==> src/rtl/multi_key_debouncer_pkg.sv <==
// multi_key_debouncer_pkg
//   Shared helpers for the multi-key debouncer. They convert a time in ns or us
//   into a clock-cycle count at a given clock frequency in MHz. The result is
//   clamped to at least one cycle.
package multi_key_debouncer_pkg;

    function automatic int unsigned cycles_from_ns(input int unsigned freq_mhz,
                                                   input int unsigned t_ns);
        int unsigned c;
        c = (freq_mhz * t_ns) / 1000;
        return (c == 0) ? 1 : c;
    endfunction

    function automatic int unsigned cycles_from_us(input int unsigned freq_mhz,
                                                   input int unsigned t_us);
        int unsigned c;
        c = freq_mhz * t_us;
        return (c == 0) ? 1 : c;
    endfunction

endpackage

==> src/rtl/multi_key_debouncer_channel.sv <==
// key_debounce_channel
//   Debouncer for a single key: two-flop synchroniser, glitch filter, hold
//   counter, and press / release / long-press strobes. All outputs are
//   registered.
// Ports:
//   clk_i          design clock
//   srst_n_i       synchronous reset, active-low
//   key_i          raw asynchronous key level
//   key_state_o    debounced pressed level (1 = pressed)
//   press_stb_o    one-cycle strobe on an accepted press
//   release_stb_o  one-cycle strobe on an accepted release
//   long_stb_o     one-cycle strobe once a press has lasted L_CYC cycles
module key_debounce_channel #(
    parameter int unsigned G_CYC          = 4,
    parameter int unsigned L_CYC          = 100,
    parameter bit          KEY_ACTIVE_LOW = 1'b1
) (
    input  logic clk_i,
    input  logic srst_n_i,
    input  logic key_i,
    output logic key_state_o,
    output logic press_stb_o,
    output logic release_stb_o,
    output logic long_stb_o
);

    localparam int unsigned GW = $clog2(G_CYC + 1);
    localparam int unsigned LW = $clog2(L_CYC + 1);
    localparam logic [GW-1:0] G_LAST = GW'(G_CYC - 1);
    localparam logic [LW-1:0] L_LAST = LW'(L_CYC - 1);
    localparam logic [LW-1:0] L_SAT  = LW'(L_CYC);
    // The synchroniser resets to the released level, so an idle key produces
    // no spurious press when reset is released.
    localparam logic IDLE_LVL = KEY_ACTIVE_LOW;

    logic          r_sync1;
    logic          r_sync2;
    logic          r_state;
    logic [GW-1:0] r_gcnt;
    logic [LW-1:0] r_hcnt;
    logic          r_press;
    logic          r_release;
    logic          r_long;
    logic          w_p;

    assign w_p = r_sync2 ^ KEY_ACTIVE_LOW;

    always_ff @(posedge clk_i) begin
        if (!srst_n_i) begin
            r_sync1   <= IDLE_LVL;
            r_sync2   <= IDLE_LVL;
            r_state   <= 1'b0;
            r_gcnt    <= '0;
            r_hcnt    <= '0;
            r_press   <= 1'b0;
            r_release <= 1'b0;
            r_long    <= 1'b0;
        end else begin
            r_sync1   <= key_i;
            r_sync2   <= r_sync1;
            r_press   <= 1'b0;
            r_release <= 1'b0;
            r_long    <= 1'b0;

            // Any bounce back to the current state restarts the count.
            if (w_p == r_state) begin
                r_gcnt <= '0;
            end else if (r_gcnt == G_LAST) begin
                r_state   <= w_p;
                r_gcnt    <= '0;
                r_press   <= w_p;
                r_release <= ~w_p;
            end else begin
                r_gcnt <= r_gcnt + GW'(1);
            end

            // The hold count parks at L_CYC after firing, so the strobe is one-shot.
            if (!r_state) begin
                r_hcnt <= '0;
            end else if (r_hcnt == L_LAST) begin
                r_hcnt <= L_SAT;
                r_long <= 1'b1;
            end else if (r_hcnt != L_SAT) begin
                r_hcnt <= r_hcnt + LW'(1);
            end
        end
    end

    assign key_state_o   = r_state;
    assign press_stb_o   = r_press;
    assign release_stb_o = r_release;
    assign long_stb_o    = r_long;

endmodule

==> src/rtl/multi_key_debouncer.sv <==
// multi_key_debouncer
//   Debounces N_CHANNELS independent keys in a single clock domain. This top
//   level derives the glitch and long-press cycle counts once. It then
//   instantiates one key_debounce_channel per key.
// Ports:
//   clk_i          design clock
//   srst_n_i       synchronous reset, active-low
//   key_i          raw asynchronous key inputs
//   key_state_o    debounced pressed levels (1 = pressed)
//   press_stb_o    one-cycle strobes on accepted presses
//   release_stb_o  one-cycle strobes on accepted releases
//   long_stb_o     one-cycle strobes when a press reaches LONG_PRESS_US
module multi_key_debouncer
    import multi_key_debouncer_pkg::*;
#(
    parameter int unsigned N_CHANNELS     = 4,
    parameter int unsigned CLK_FREQ_MHZ   = 200,
    parameter int unsigned GLITCH_TIME_NS = 20,
    parameter int unsigned LONG_PRESS_US  = 500000,
    parameter int unsigned KEY_ACTIVE_LOW = 1
) (
    input  logic                  clk_i,
    input  logic                  srst_n_i,
    input  logic [N_CHANNELS-1:0] key_i,
    output logic [N_CHANNELS-1:0] key_state_o,
    output logic [N_CHANNELS-1:0] press_stb_o,
    output logic [N_CHANNELS-1:0] release_stb_o,
    output logic [N_CHANNELS-1:0] long_stb_o
);

    localparam int unsigned G_CYC = cycles_from_ns(CLK_FREQ_MHZ, GLITCH_TIME_NS);
    localparam int unsigned L_CYC = cycles_from_us(CLK_FREQ_MHZ, LONG_PRESS_US);

    for (genvar gi = 0; gi < N_CHANNELS; gi++) begin : g_ch
        key_debounce_channel #(
            .G_CYC          (G_CYC),
            .L_CYC          (L_CYC),
            .KEY_ACTIVE_LOW (KEY_ACTIVE_LOW != 0)
        ) u_ch (
            .clk_i         (clk_i),
            .srst_n_i      (srst_n_i),
            .key_i         (key_i[gi]),
            .key_state_o   (key_state_o[gi]),
            .press_stb_o   (press_stb_o[gi]),
            .release_stb_o (release_stb_o[gi]),
            .long_stb_o    (long_stb_o[gi])
        );
    end

endmodule
==> config.mk <==
export PLATFORM = asap7
export DESIGN_NAME = multi_key_debouncer
export DESIGN_NICKNAME = d
export VERILOG_FILES = /design/src/rtl/multi_key_debouncer_pkg.sv /design/src/rtl/multi_key_debouncer_channel.sv /design/src/rtl/multi_key_debouncer.sv
export SDC_FILE = /design/constraint.sdc
export NUM_CORES = 1
export LEC_CHECK = 0
export BUFFER_PORTS_ARGS = -buffer_cell BUFx4_ASAP7_75t_R
export CAP_MARGIN = 20
export CORE_MARGIN = 1
export CORE_UTILIZATION = 60
export CORNER = TC
export CTS_CLUSTER_SIZE = 25
export DETAILED_ROUTE_END_ITERATION = 6
export GPL_ROUTABILITY_DRIVEN = 1
export HOLD_SLACK_MARGIN = 6.0
export PLACE_DENSITY = 0.78
export SLEW_MARGIN = 20
export SYNTH_ARGS = -nofsm -noshare
export SYNTH_HDL_FRONTEND = slang
export SYNTH_SLANG_ARGS = --single-unit
export TNS_END_PERCENT = 100
==> constraint.sdc <==
# times in ps, capacitances in fF
create_clock -name clk_i -period 470 [get_ports clk_i]
set_input_delay 94 -clock clk_i [delete_from_list [all_inputs] [get_ports clk_i]]
set_output_delay 94 -clock clk_i [all_outputs]
set_load 5 [all_outputs]
### Word-level counts from Yosys, hierarchy flattened

Index checks and enable logic that the tools add are counted.

* flip-flop bits (word level): 144
* input port bits: 6
* word-level logic and storage cells: 113

* add/subtract/negate cells: 8
* equality and inequality tests: 16
* multiplexer cells: 12
* bitwise operators: 17
* reductions and logical operators: 24

Operators by type and width (number)
* $mux 27: 8
* $add 27x1->27 const B: 4
* $eq 27x27->1 const B: 4
* $ne 27x27->1 const B: 4
* $reduce_or 3->1: 12
* $not 1->1: 17
* $reduce_and 2->1: 8
* $add 3x1->3 const B: 4
* $eq 3x2->1 const B: 4
* $reduce_bool 2->1: 4
* $eq 1x1->1: 4
* $mux 1: 4

### Depth between registers and ports, before layout

Gate-level depths: netlist (run 1).

* depth in word-level cells: 4
* gate-level depth with buffers: 7
* depth with buffers taken out: 5

### Hierarchy

Synthesis (run 1) repeated with hierarchy kept, for this count alone.

* cells, all modules: 659
* area, all modules: 91.679 sq um

By module, submodules not included
* key_debounce_channel at g_ch[0].u_ch ...: times used 3, cells an instance 161, area each 22.380 sq um, seq. area each 10.498 sq um
* key_debounce_channel at g_ch[3].u_ch: times used 1, cells an instance 176, area each 24.538 sq um, seq. area each 10.498 sq um

### Worst setup path after synthesis (run 1)

OpenSTA, ideal clock, no wires.

* path kind: flip-flop to flip-flop
* from: register g_ch[3].u_ch.r_hcnt[1]
* to: register g_ch[3].u_ch.r_hcnt[26]
* library setup time: 20.2 ps
* data arrival time: 302.3 ps
* setup slack: 147.6 ps
* cell stages (with the launch flop): 8
* cells stage by stage: DFFHQNx1 > OR5x1 > OR4x2 > OR3x1 > BUFx6f > BUFx12f > OAI21x1 > AND3x2

* longest elaborated chain between the ends: 3

RTL lines
* from (decl): RTL line multi_key_debouncer_channel.sv:40 `logic [LW-1:0] r_hcnt;`
* from (signal assigned): RTL line multi_key_debouncer_channel.sv:84 `r_hcnt <= r_hcnt + LW'(1);`
* $add 27x1->27: RTL line multi_key_debouncer_channel.sv:84
* $mux 27: RTL line multi_key_debouncer_channel.sv:83 `end else if (r_hcnt != L_SAT) begin`
* $mux 27: RTL line multi_key_debouncer_channel.sv:80 `end else if (r_hcnt == L_LAST) begin`

Several ways; a longest one is shown, not always the timed one. The select of a mux whose other input is x is not followed.
A chain may end at the register's enable or synchronous reset.

### Final worst setup path (run 1)

* from: register g_ch[2].u_ch.r_hcnt[0]
* to: register g_ch[2].u_ch.r_hcnt[23]

* longest elaborated chain between the ends: 3

RTL lines (RTL line)
* from (decl): multi_key_debouncer_channel.sv:40
* from (signal assigned): multi_key_debouncer_channel.sv:84
* $add 27x1->27: multi_key_debouncer_channel.sv:84
* $mux 27: multi_key_debouncer_channel.sv:83
* $mux 27: multi_key_debouncer_channel.sv:80

Several ways; a longest one is shown, not always the timed one. The select of a mux whose other input is x is not followed.

==> results of run 1 <==
-- metal layers --
layer / up-vias / wire length [um] / GRT usage, %
M1: 2323 / - / -
M2: 3021 / 547 / 17.7
M3: 173 / 658 / 16.0
M4: 24 / 68 / 2.60
M5: 0 / 21 / 2.17
M6: 0 / 0 / 0
M7: - / 0 / 0
-- sequential cells by signal (all words and copies together) (netlist names) --
name                     flops
g_ch.u_ch.key_state_o        4
g_ch.u_ch.long_stb_o         4
g_ch.u_ch.press_stb_o        4
g_ch.u_ch.r_gcnt            12
g_ch.u_ch.r_hcnt           108
g_ch.u_ch.r_sync1            4
g_ch.u_ch.r_sync2            4
g_ch.u_ch.release_stb_o      4
-- final timing paths --
| kind | cells past startpoint | to | slack [ps] |
|---|---|---|---|
| setup reg to reg | 5 | g_ch[2].u_ch.r_hcnt[23] | 121 |
| setup / recovery | 5 | g_ch[2].u_ch.r_hcnt[23] | 121 |
| hold reg to reg | 1 | g_ch[1].u_ch.r_sync2 | 43 |
| hold / removal | 3 | g_ch[3].u_ch.r_sync1 | 34 |
-- final cells by class --
| cell class | instances | area share, % |
|---|---|---|
| inverters | 55 | 2.47 |
| repair buffers | 21 | 2.20 |
| well taps | 90 | 2.69 |
| clock buffers | 25 | 4.68 |
| clock inverters | 7 | 0.553 |
| flip-flops and latches | 144 | 43.1 |
| multi-input cells | 430 | 44.3 |
-- through the flow --
step	hold slack [ps]	utilization, %	total power [uW]	worst slack (ps)
floorplan	45.7	-	382	148
global placement	45.9	62.0	383	126
detailed placement	46.2	62.0	383	122
CTS	31.8	65.5	716	124
global route	29.3	65.5	727	113
finish	34.1	65.5	712	121
-- cells in the mapped netlist (all sizes together) (22+ instances only) --
| cell | instances | area [um2] |
|---|---|---|
| AND2 | 29 | 2.54 |
| BUF | 36 | 3.03 |
| AND3 | 83 | 7.29 |
| NAND2 | 60 | 5.25 |
| INV | 55 | 2.41 |
| XOR2 | 22 | 3.53 |
| DFFHQN | 144 | 42.0 |
| OR3 | 49 | 4.29 |
| OAI21 | 38 | 4.43 |
| OR2 | 29 | 2.54 |
| OR4 | 40 | 4.10 |
-- placed cells by master, fill, tap and decap left out, types with 4 or more instances in the layout --
| cell | synthesis | routed |
|---|---|---|
| DFFHQNx1 | 144 | 144 |
| AND2x2 | 29 | 29 |
| NOR2x1 | 4 | 4 |
| INVx3 | 0 | 6 |
| OAI21x1 | 38 | 38 |
| OR5x1 | 17 | 17 |
| AOI21x1 | 7 | 7 |
| OA211x2 | 17 | 17 |
| BUFx10 | 0 | 20 |
| INVx1 | 55 | 55 |
| OA21x2 | 6 | 6 |
| OR4x1 | 39 | 39 |
| XOR2x2 | 22 | 22 |
| AND3x1 | 81 | 81 |
| BUFx4 | 0 | 22 |
| XNOR2x2 | 4 | 4 |
| OR3x1 | 49 | 49 |
| AND4x1 | 15 | 15 |
| OR2x2 | 29 | 29 |
| NAND2x1 | 60 | 60 |
| AND5x1 | 6 | 6 |
-- power by group --
| part | internal (uW) | switching, uW | total [uW] | leakage [uW] |
|---|---|---|---|---|
| combinational | 2.51 | 2.51 | 5.07 | 0.0513 |
| clock | 202 | 139 | 341 | 0.00726 |
| sequential | 365 | 1.13 | 367 | 0.0315 |
| total | 569 | 143 | 712 | 0.0901 |
-- kinds of logic after synthesis --
logic type	Yosys count	share of synthesized area (%)
flops	144	46.3
simple gates	336	34.4
xor+xnor	26	4.60
compound gates	68	8.65
buf+inv	91	6.00
-- worst register-to-register path, delay by kind of cell (launching register included) --
kind            cells  stage delay, ps
simple gates        4             248
flops               1              70
compound gates      1              17
==> flow_summary_export.csv, run 1 <==
group,metric,value,unit
clock_network,path_clk_slew,16,ps
pwr,p_leak,0.0901,uW
cells_and_area,layout-drive-gt1-share,23.9,%
die,core_area,149,um2
worst_setup_path,worst-path-max-fanout,13,
global_routing,grt_pass1_wl,2210,um
die,die_x,14.3,um
synth,synth_cell_types,27,
global_routing,grt_overflow_total,0,
place,gp_congestion,0.525,
place,dp.cells,740,
worst_setup_path,worstSetupStartpoint,"g_ch[2].u_ch.r_hcnt[0]",
clock_network,insertion_delay,84,ps
clock_network,clock-sinks,144,
timing,rsz0062_at_grt,"no",
cells_and_area,syn_to_final_growth,7.54,%
hold_path,hold_start,"key_i[3]",
pwr,powerDensity,7310,nW/um2
die,dieArea,204,um2
worst_setup_path,path_buf_inv,0,
cells_and_area,num_antenna_cells,0,
global_routing,grt_pass1_vias,5184,
place,port-buffer-count,21,
detailed_routing,wire_per_inst,1.68,um
status,status,"complete, no violations",
worst_setup_path,worstPathRequired,538,ps
clock_network,postCtsSetupBuffers,0,
timing,min_period,350,ps
detailed_routing,ant_nets,0,
cells_and_area,nets,675,
clock_network,cts_buffer_depth,2,
clock_network,htreeDepth,4,
cells_and_area,postLayoutCellArea,97.5,um2
timing,tightest_slew,120,ps
worst_setup_path,worstSetupEndpointType,"flop",
timing,fin_setup_tns,0,ps
clock_network,cts_buffers,17,
die,die_y,14.3,um
clock_network,cts_tree,"done",
timing,setup_viol_count_final,0,
synth,netlist_area,90.6,um2
worst_setup_path,cpPeakStageDelay,79,ps
timing,finalCritPeriodShare,74.4,%
global_routing,grt_max_degree,30,
synth,yosys_warnings,1,
detailed_routing,drc,0,
worst_setup_path,cp_common_cell,"OR4x1",
place,placedInstanceArea,92.4,um2
worst_setup_path,r2r_start,"g_ch[2].u_ch.r_hcnt[0]",
worst_setup_path,start_kind,"flop",
synth,synthCells,665,
timing,maxSlewViolCount,0,
worst_setup_path,cp_cell_sequence,"OR5x1 -> OR4x1 -> OR4x1 -> OAI21x1 -> AND3x1",
clock_network,cts_root_buf,"BUFx4",
worst_setup_path,crit_type,"reg2reg",
hold_path,hold_path.class,"in2reg",
timing,relSlewSlack,62.5,%
timing,hold_viol_final,0,
die,start_util,60.9,%
timing,fmax,2860,MHz
synth,synth-main-ff-cell,"DFFHQNx1",
pwr,irDropWorstVdd,2270,uV
detailed_routing,drtIter0Drc,145,
cells_and_area,ff_latch_area,42.0,um2
cells_and_area,fillers,726,
detailed_routing,vias_per_cell,7.18,
die,io_pins,22,
synth,yosysSeqAreaShare,46.3,%
timing,fin_skew,5.80,ps
worst_setup_path,arrival,418,ps
synth,async_reset_ff_share,0,%
clock_network,cts_resized,0,
detailed_routing,wl,1300,um
die,rows,45,
synth,synth_area_per_cell,0.136,um2
detailed_routing,first_pass_iters,4,
cells_and_area,final_cells,772,
cells_and_area,multi_input_area,43.2,um2
synth,yosys_register_bits,144,
detailed_routing,vias,5541,
global_routing,gr-usage-all-layers,7.91,%
clock_network,cts_hold_repair.buffers,0,
job,drv_cap,0,
worst_setup_path,slowest_stage,"OR4x1",
synth,synth_nets,671,
place,hpwl,920,um
worst_setup_path,crit_family,"simple AND/OR/NAND/NOR gates",
No activity file was read; power rests on OpenSTA's default activity.
==> run 2: changes to the inputs <==
--- a/config.mk
+++ b/config.mk
@@ -8,13 +8,13 @@
 export BUFFER_PORTS_ARGS = -buffer_cell BUFx4_ASAP7_75t_R
 export CAP_MARGIN = 20
 export CORE_MARGIN = 1
-export CORE_UTILIZATION = 60
+export CORE_UTILIZATION = 56
 export CORNER = TC
 export CTS_CLUSTER_SIZE = 25
 export DETAILED_ROUTE_END_ITERATION = 6
 export GPL_ROUTABILITY_DRIVEN = 1
 export HOLD_SLACK_MARGIN = 6.0
-export PLACE_DENSITY = 0.78
+export PLACE_DENSITY = 0.76
 export SLEW_MARGIN = 20
 export SYNTH_ARGS = -nofsm -noshare
 export SYNTH_HDL_FRONTEND = slang
==> constraint.sdc (replaced) <==
# times in ps, capacitances in fF
create_clock -name clk_i -period 280 [get_ports clk_i]
set_input_delay 56 -clock clk_i [delete_from_list [all_inputs] [get_ports clk_i]]
set_output_delay 56 -clock clk_i [all_outputs]
set_load 5 [all_outputs]
==> flow_summary_export.csv, run 2 (synthesized netlist as in run 1, its figures left out) <==
group,metric,value,unit
cells_and_area,final_core_util,69.5,%
die,die_x,14.7,um
timing,hold_viol_final,0,
cells_and_area,layout-drive-gt1-share,35.8,%
detailed_routing,wire_per_inst,1.65,um
worst_setup_path,slowest_stage,"OR5x2",
place,place_ws,-26.9,ps
status,status,"complete, but fails checks",
global_routing,grt_pass1_vias,5967,
worst_setup_path,worstSetupEndpointType,"flop",
die,start_util,57.5,%
clock_network,path_clk_slew,15,ps
timing,hold_slack,15.6,ps
global_routing,grt_max_degree,23,
detailed_routing,vias,6241,
timing,maxSlewViolCount,0,
detailed_routing,wl,1480,um
job,drv_cap,0,
global_routing,grt_pass1_wl,2500,um
pwr,p_leak,0.118,uW
worst_setup_path,worst-path-max-fanout,5,
timing,fin_skew,5.60,ps
worst_setup_path,start_kind,"flop",
worst_setup_path,crit_type,"reg2reg",
cells_and_area,layout_commonest_cell,"DFFHQNx1",
detailed_routing,drc,0,
worst_setup_path,path_buf_inv,0,
die,rows,46,
worst_setup_path,cp_cell_sequence,"OR5x1 -> OR5x2 -> OR3x1 -> XOR2x2 -> AND2x2",
die,die_y,14.7,um
cells_and_area,nets,799,
clock_network,cts_tree,"done",
cells_and_area,final_cell_mix,"DFFHQNx1, BUFx3, AND3x1",
hold_path,hold_path.class,"in2reg",
global_routing,gr-usage-all-layers,8.68,%
clock_network,cts_buffer_depth,2,
timing,tightest_slew,68.9,ps
timing,setup_viol_count_final,32,
place,hpwl,1080,um
worst_setup_path,arrival,367,ps
status,failed_checks,"setup timing",
cells_and_area,reg_top3,"g_ch.u_ch.r_hcnt x108, g_ch.u_ch.r_gcnt x12",
clock_network,clock-sinks,144,
detailed_routing,vias_per_cell,6.96,
die,core_area,158,um2
timing,rsz0062_at_grt,"yes",
die,io_pins,22,
pwr,irDropWorstVdd,4070,uV
detailed_routing,ant_nets,0,
detailed_routing,first_pass_iters,3,
cells_and_area,top_register,"g_ch.u_ch.r_hcnt",
worst_setup_path,worstPathRequired,350,ps
timing,fmax,3360,MHz
worst_setup_path,cpPeakStageDelay,70,ps
cells_and_area,syn_to_final_growth,20.9,%
timing,min_period,297,ps
clock_network,htreeDepth,4,
clock_network,insertion_delay,84,ps
worst_setup_path,crit_family,"simple AND/OR/NAND/NOR gates",
timing,relSlewSlack,78.5,%
timing,setup_ws,-17.3,ps
clock_network,cts_buffers,17,
place,gp_congestion,0.536,
global_routing,grt_overflow_total,0,
cells_and_area,num_antenna_cells,0,
place,port-buffer-count,21,
clock_network,cts_root_buf,"BUFx4",
cells_and_area,largest_reg_flops,108,
timing,finalCritPeriodShare,106,%
detailed_routing,drtIter0Drc,113,
die,dieArea,217,um2
pwr,powerDensity,11200,nW/um2
run 2: worst register-to-register path, stage delays in order, from the launching register on:
cell and delay (ps):
DFFHQNx1 53, OR5x1 63, OR5x2 70, OR3x1 42, XOR2x2 36, AND2x2 19
run 2: path summary, 6_finish.rpt:
check | from | end | slack, ps | depth (start not counted)
worst max-delay path | g_ch[1].u_ch.r_hcnt[0] | g_ch[1].u_ch.r_hcnt[13] | -17 | 5
worst min-delay path | key_i[3] | g_ch[3].u_ch.r_sync1 | 16 | 4
worst max register to register | g_ch[1].u_ch.r_hcnt[0] | g_ch[1].u_ch.r_hcnt[13] | -17 | 5
worst min register to register | g_ch[3].u_ch.r_sync1 | g_ch[3].u_ch.r_sync2 | 46 | 1
run 2: power by group:
part           internal, uW  switching [uW]
clock                   384             222
combinational          5.36            4.62
sequential              614            1.83
total                  1000             229
run 2: repair_timing:
| action | CTS | global route |
|---|---|---|
| setup buffers | 5 | 10 |
| endpoints found under the hold margin | 6 | 0 |
| cloned | 2 | 0 |
| pin swaps | 21 | 16 |
| endpoints found under the setup margin | 49 | 48 |
| hold buffers | 5 | 0 |
| gates resized for setup | 4 | 5 |
run 2: layout make-up:
type                    instances  area, um2
fillers                       782       48.0
multi-input cells             432       43.9
well taps                      92       2.68
repair buffers                143       13.2
inverters                      55       2.41
clock buffers                  31       5.44
flip-flops and latches        144       42.0
run 2: routing by layer:
layer / vias to the layer above / global-route usage, % / wire length (um)
M1: 2576 / - / -
M7: - / 0 / 0
M3: 233 / 18.6 / 778
M6: 0 / 0 / 0
M2: 3399 / 18.8 / 594
M4: 33 / 2.19 / 83
M5: 0 / 2.51 / 27
run 2: metrics by stage:
step,power [uW],TNS (ps),cell area (um2),instances
after floorplan,640,-1171,91.3,665
final,1230,-250,110,897
after global placement,643,-228,102,844
after detailed placement,643,-311,102,844
after global routing,1260,-448,110,897
after CTS,1240,-203,109,887
==> run 3: changes to the inputs <==
--- a/config.mk
+++ b/config.mk
@@ -13,8 +13,10 @@
 export CTS_CLUSTER_SIZE = 25
 export DETAILED_ROUTE_END_ITERATION = 6
 export GPL_ROUTABILITY_DRIVEN = 1
+export GPL_TIMING_DRIVEN = 0
 export HOLD_SLACK_MARGIN = 6.0
 export PLACE_DENSITY = 0.76
+export SKIP_LAST_GASP = 1
 export SLEW_MARGIN = 20
 export SYNTH_ARGS = -nofsm -noshare
 export SYNTH_HDL_FRONTEND = slang
==> flow_summary_export.csv, run 3 (synthesized netlist as in run 1, its figures left out) <==
group,metric,value,unit
status,status,"complete, but fails checks",
status,failed_checks,"setup timing",
worst_setup_path,worst-path-max-fanout,5,
clock_network,cts_tree,"done",
clock_network,cts_buffer_depth,2,
cells_and_area,nets,791,
timing,relSlewSlack,80.3,%
cells_and_area,top_register,"g_ch.u_ch.r_hcnt",
global_routing,gr-usage-all-layers,8.89,%
clock_network,htreeDepth,4,
global_routing,grt_pass1_vias,5926,
die,die_x,14.7,um
cells_and_area,layout-drive-gt1-share,35.5,%
worst_setup_path,cp_cell_sequence,"OR5x1 -> OR5x1 -> BUFx6f -> OR3x1 -> XOR2x2 -> AND2x2",
cells_and_area,reg_top3,"g_ch.u_ch.r_hcnt x108, g_ch.u_ch.r_gcnt x12",
die,start_util,57.5,%
timing,setup_viol_count_final,72,
place,gp_congestion,0.542,
detailed_routing,first_pass_iters,4,
clock_network,clock-sinks,144,
worst_setup_path,cp_common_cell,"OR5x1",
detailed_routing,wl,1520,um
worst_setup_path,arrival,377,ps
clock_network,cts_root_buf,"BUFx4",
die,die_y,14.7,um
detailed_routing,drtIter0Drc,163,
global_routing,grt_overflow_total,0,
cells_and_area,final_core_util,69.9,%
cells_and_area,syn_to_final_growth,21.6,%
cells_and_area,fillers,775,
die,core_area,158,um2
cells_and_area,final_cell_mix,"DFFHQNx1, AND3x1, BUFx3",
timing,fin_skew,7.60,ps
timing,rsz0062_at_grt,"yes",
cells_and_area,layout_commonest_cell,"DFFHQNx1",
pwr,powerDensity,11800,nW/um2
detailed_routing,vias,6235,
pwr,p_leak,0.119,uW
pwr,p_total,1310,uW
timing,tightest_slew,62.9,ps
worst_setup_path,slowest_stage,"OR5x1",
pwr,irDropWorstVdd,4810,uV
detailed_routing,ant_nets,0,
clock_network,insertion_delay,85,ps
job,drv_cap,0,
timing,fmax,3280,MHz
worst_setup_path,cpPeakStageDelay,61,ps
worst_setup_path,start_kind,"flop",
place,dp.cells,778,
place,hpwl,983,um
die,dieArea,217,um2
hold_path,hold_path.class,"in2reg",
cells_and_area,largest_reg_flops,108,
cells_and_area,final_cells,890,
global_routing,grt_max_degree,17,
die,io_pins,22,
place,place_ws,-58.4,ps
clock_network,cts_buffers,17,
timing,maxSlewViolCount,0,
clock_network,path_clk_slew,16,ps
timing,finalCritPeriodShare,109,%
timing,hold_viol_final,0,
worst_setup_path,worstSetupEndpointType,"flop",
worst_setup_path,worstPathRequired,351,ps
global_routing,grt_pass1_wl,2560,um
place,port-buffer-count,21,
timing,setup_ws,-25.3,ps
timing,min_period,305,ps
detailed_routing,drc,0,
detailed_routing,vias_per_cell,7.01,
detailed_routing,wire_per_inst,1.71,um
cells_and_area,num_antenna_cells,0,
worst_setup_path,crit_type,"reg2reg",
die,rows,46,
[run 3: cell count changes in the layout (fill, tap and decap cells not counted), moves of 2 or more]
cell / previous run / this run
BUFx10: 22 / 19
INVx3: 0 / 3
INVx2: 0 / 2
INVx1: 55 / 53
BUFx6f: 8 / 18
BUFx24: 0 / 3
BUFx3: 109 / 66
BUFx2: 7 / 30
[run 3: power breakdown]
part	internal (uW)	leakage, uW	switching (uW)	total [uW]
combinational	5.46	0.0786	4.70	10.2
clock	443	0.00915	237	680
sequential	613	0.0315	1.84	615
[run 3: path summary, 6_finish.rpt]
check	from	endpoint	slack (ps)	cells after the start
worst max-delay path	g_ch[1].u_ch.r_hcnt[2]	g_ch[1].u_ch.r_hcnt[13]	-25	6
worst min-delay path	key_i[2]	g_ch[2].u_ch.r_sync1	11	4
worst max register to register	g_ch[1].u_ch.r_hcnt[2]	g_ch[1].u_ch.r_hcnt[13]	-25	6
worst min register to register	g_ch[2].u_ch.r_sync1	g_ch[2].u_ch.r_sync2	43	1
[run 3: metal layers]
metal  routed length (um)  global-route usage (%)
M2                    603                    20.1
M3                    792                    18.5
M5                     25                    2.08
M7                      0                       0
M6                      1                       0
M4                    101                    2.46
[run 3: what timing repair did]
item                                    in CTS  in global routing
gates resized for setup                     19                  1
cloned                                       6                  0
hold endpoints to repair                     4                  0
hold buffers                                 4                  0
setup buffers                               54                 18
pin swaps                                   37                 22
endpoints found under the setup margin      93                 91
[run 3: critical path: cells and delay by family, from the launching register on]
family	cells	cell delay [ps]
and+or+nand+nor	4	174
DFF	1	54
xor gates and xnor gates	1	37
buffers and inverters	1	26
[run 3: cell type report]
type	instances	area [um2]	area share (%)
clock buffer	29	5.99	5.44
timing repair buffer	102	9.86	8.94
buffer	34	3.13	2.84
inverter	55	2.43	2.21
multi-input combinational	431	43.9	39.8
clock inverter	3	0.219	0.198
tap	92	2.68	2.43
sequential	144	42.0	38.1
[run 3: metrics by stage]
stage          instance area (um2)  setup TNS (ps)  hold slack (ps)
3_5_place_dp                  96.1           -2517             46.0
4_1_cts                        109            -737             13.5
5_1_grt                        110           -1328             9.34
6_report                       110            -909             11.4
3_3_place_gp                  96.1           -2287             45.9
2_1_floorplan                 91.3           -1171             45.7
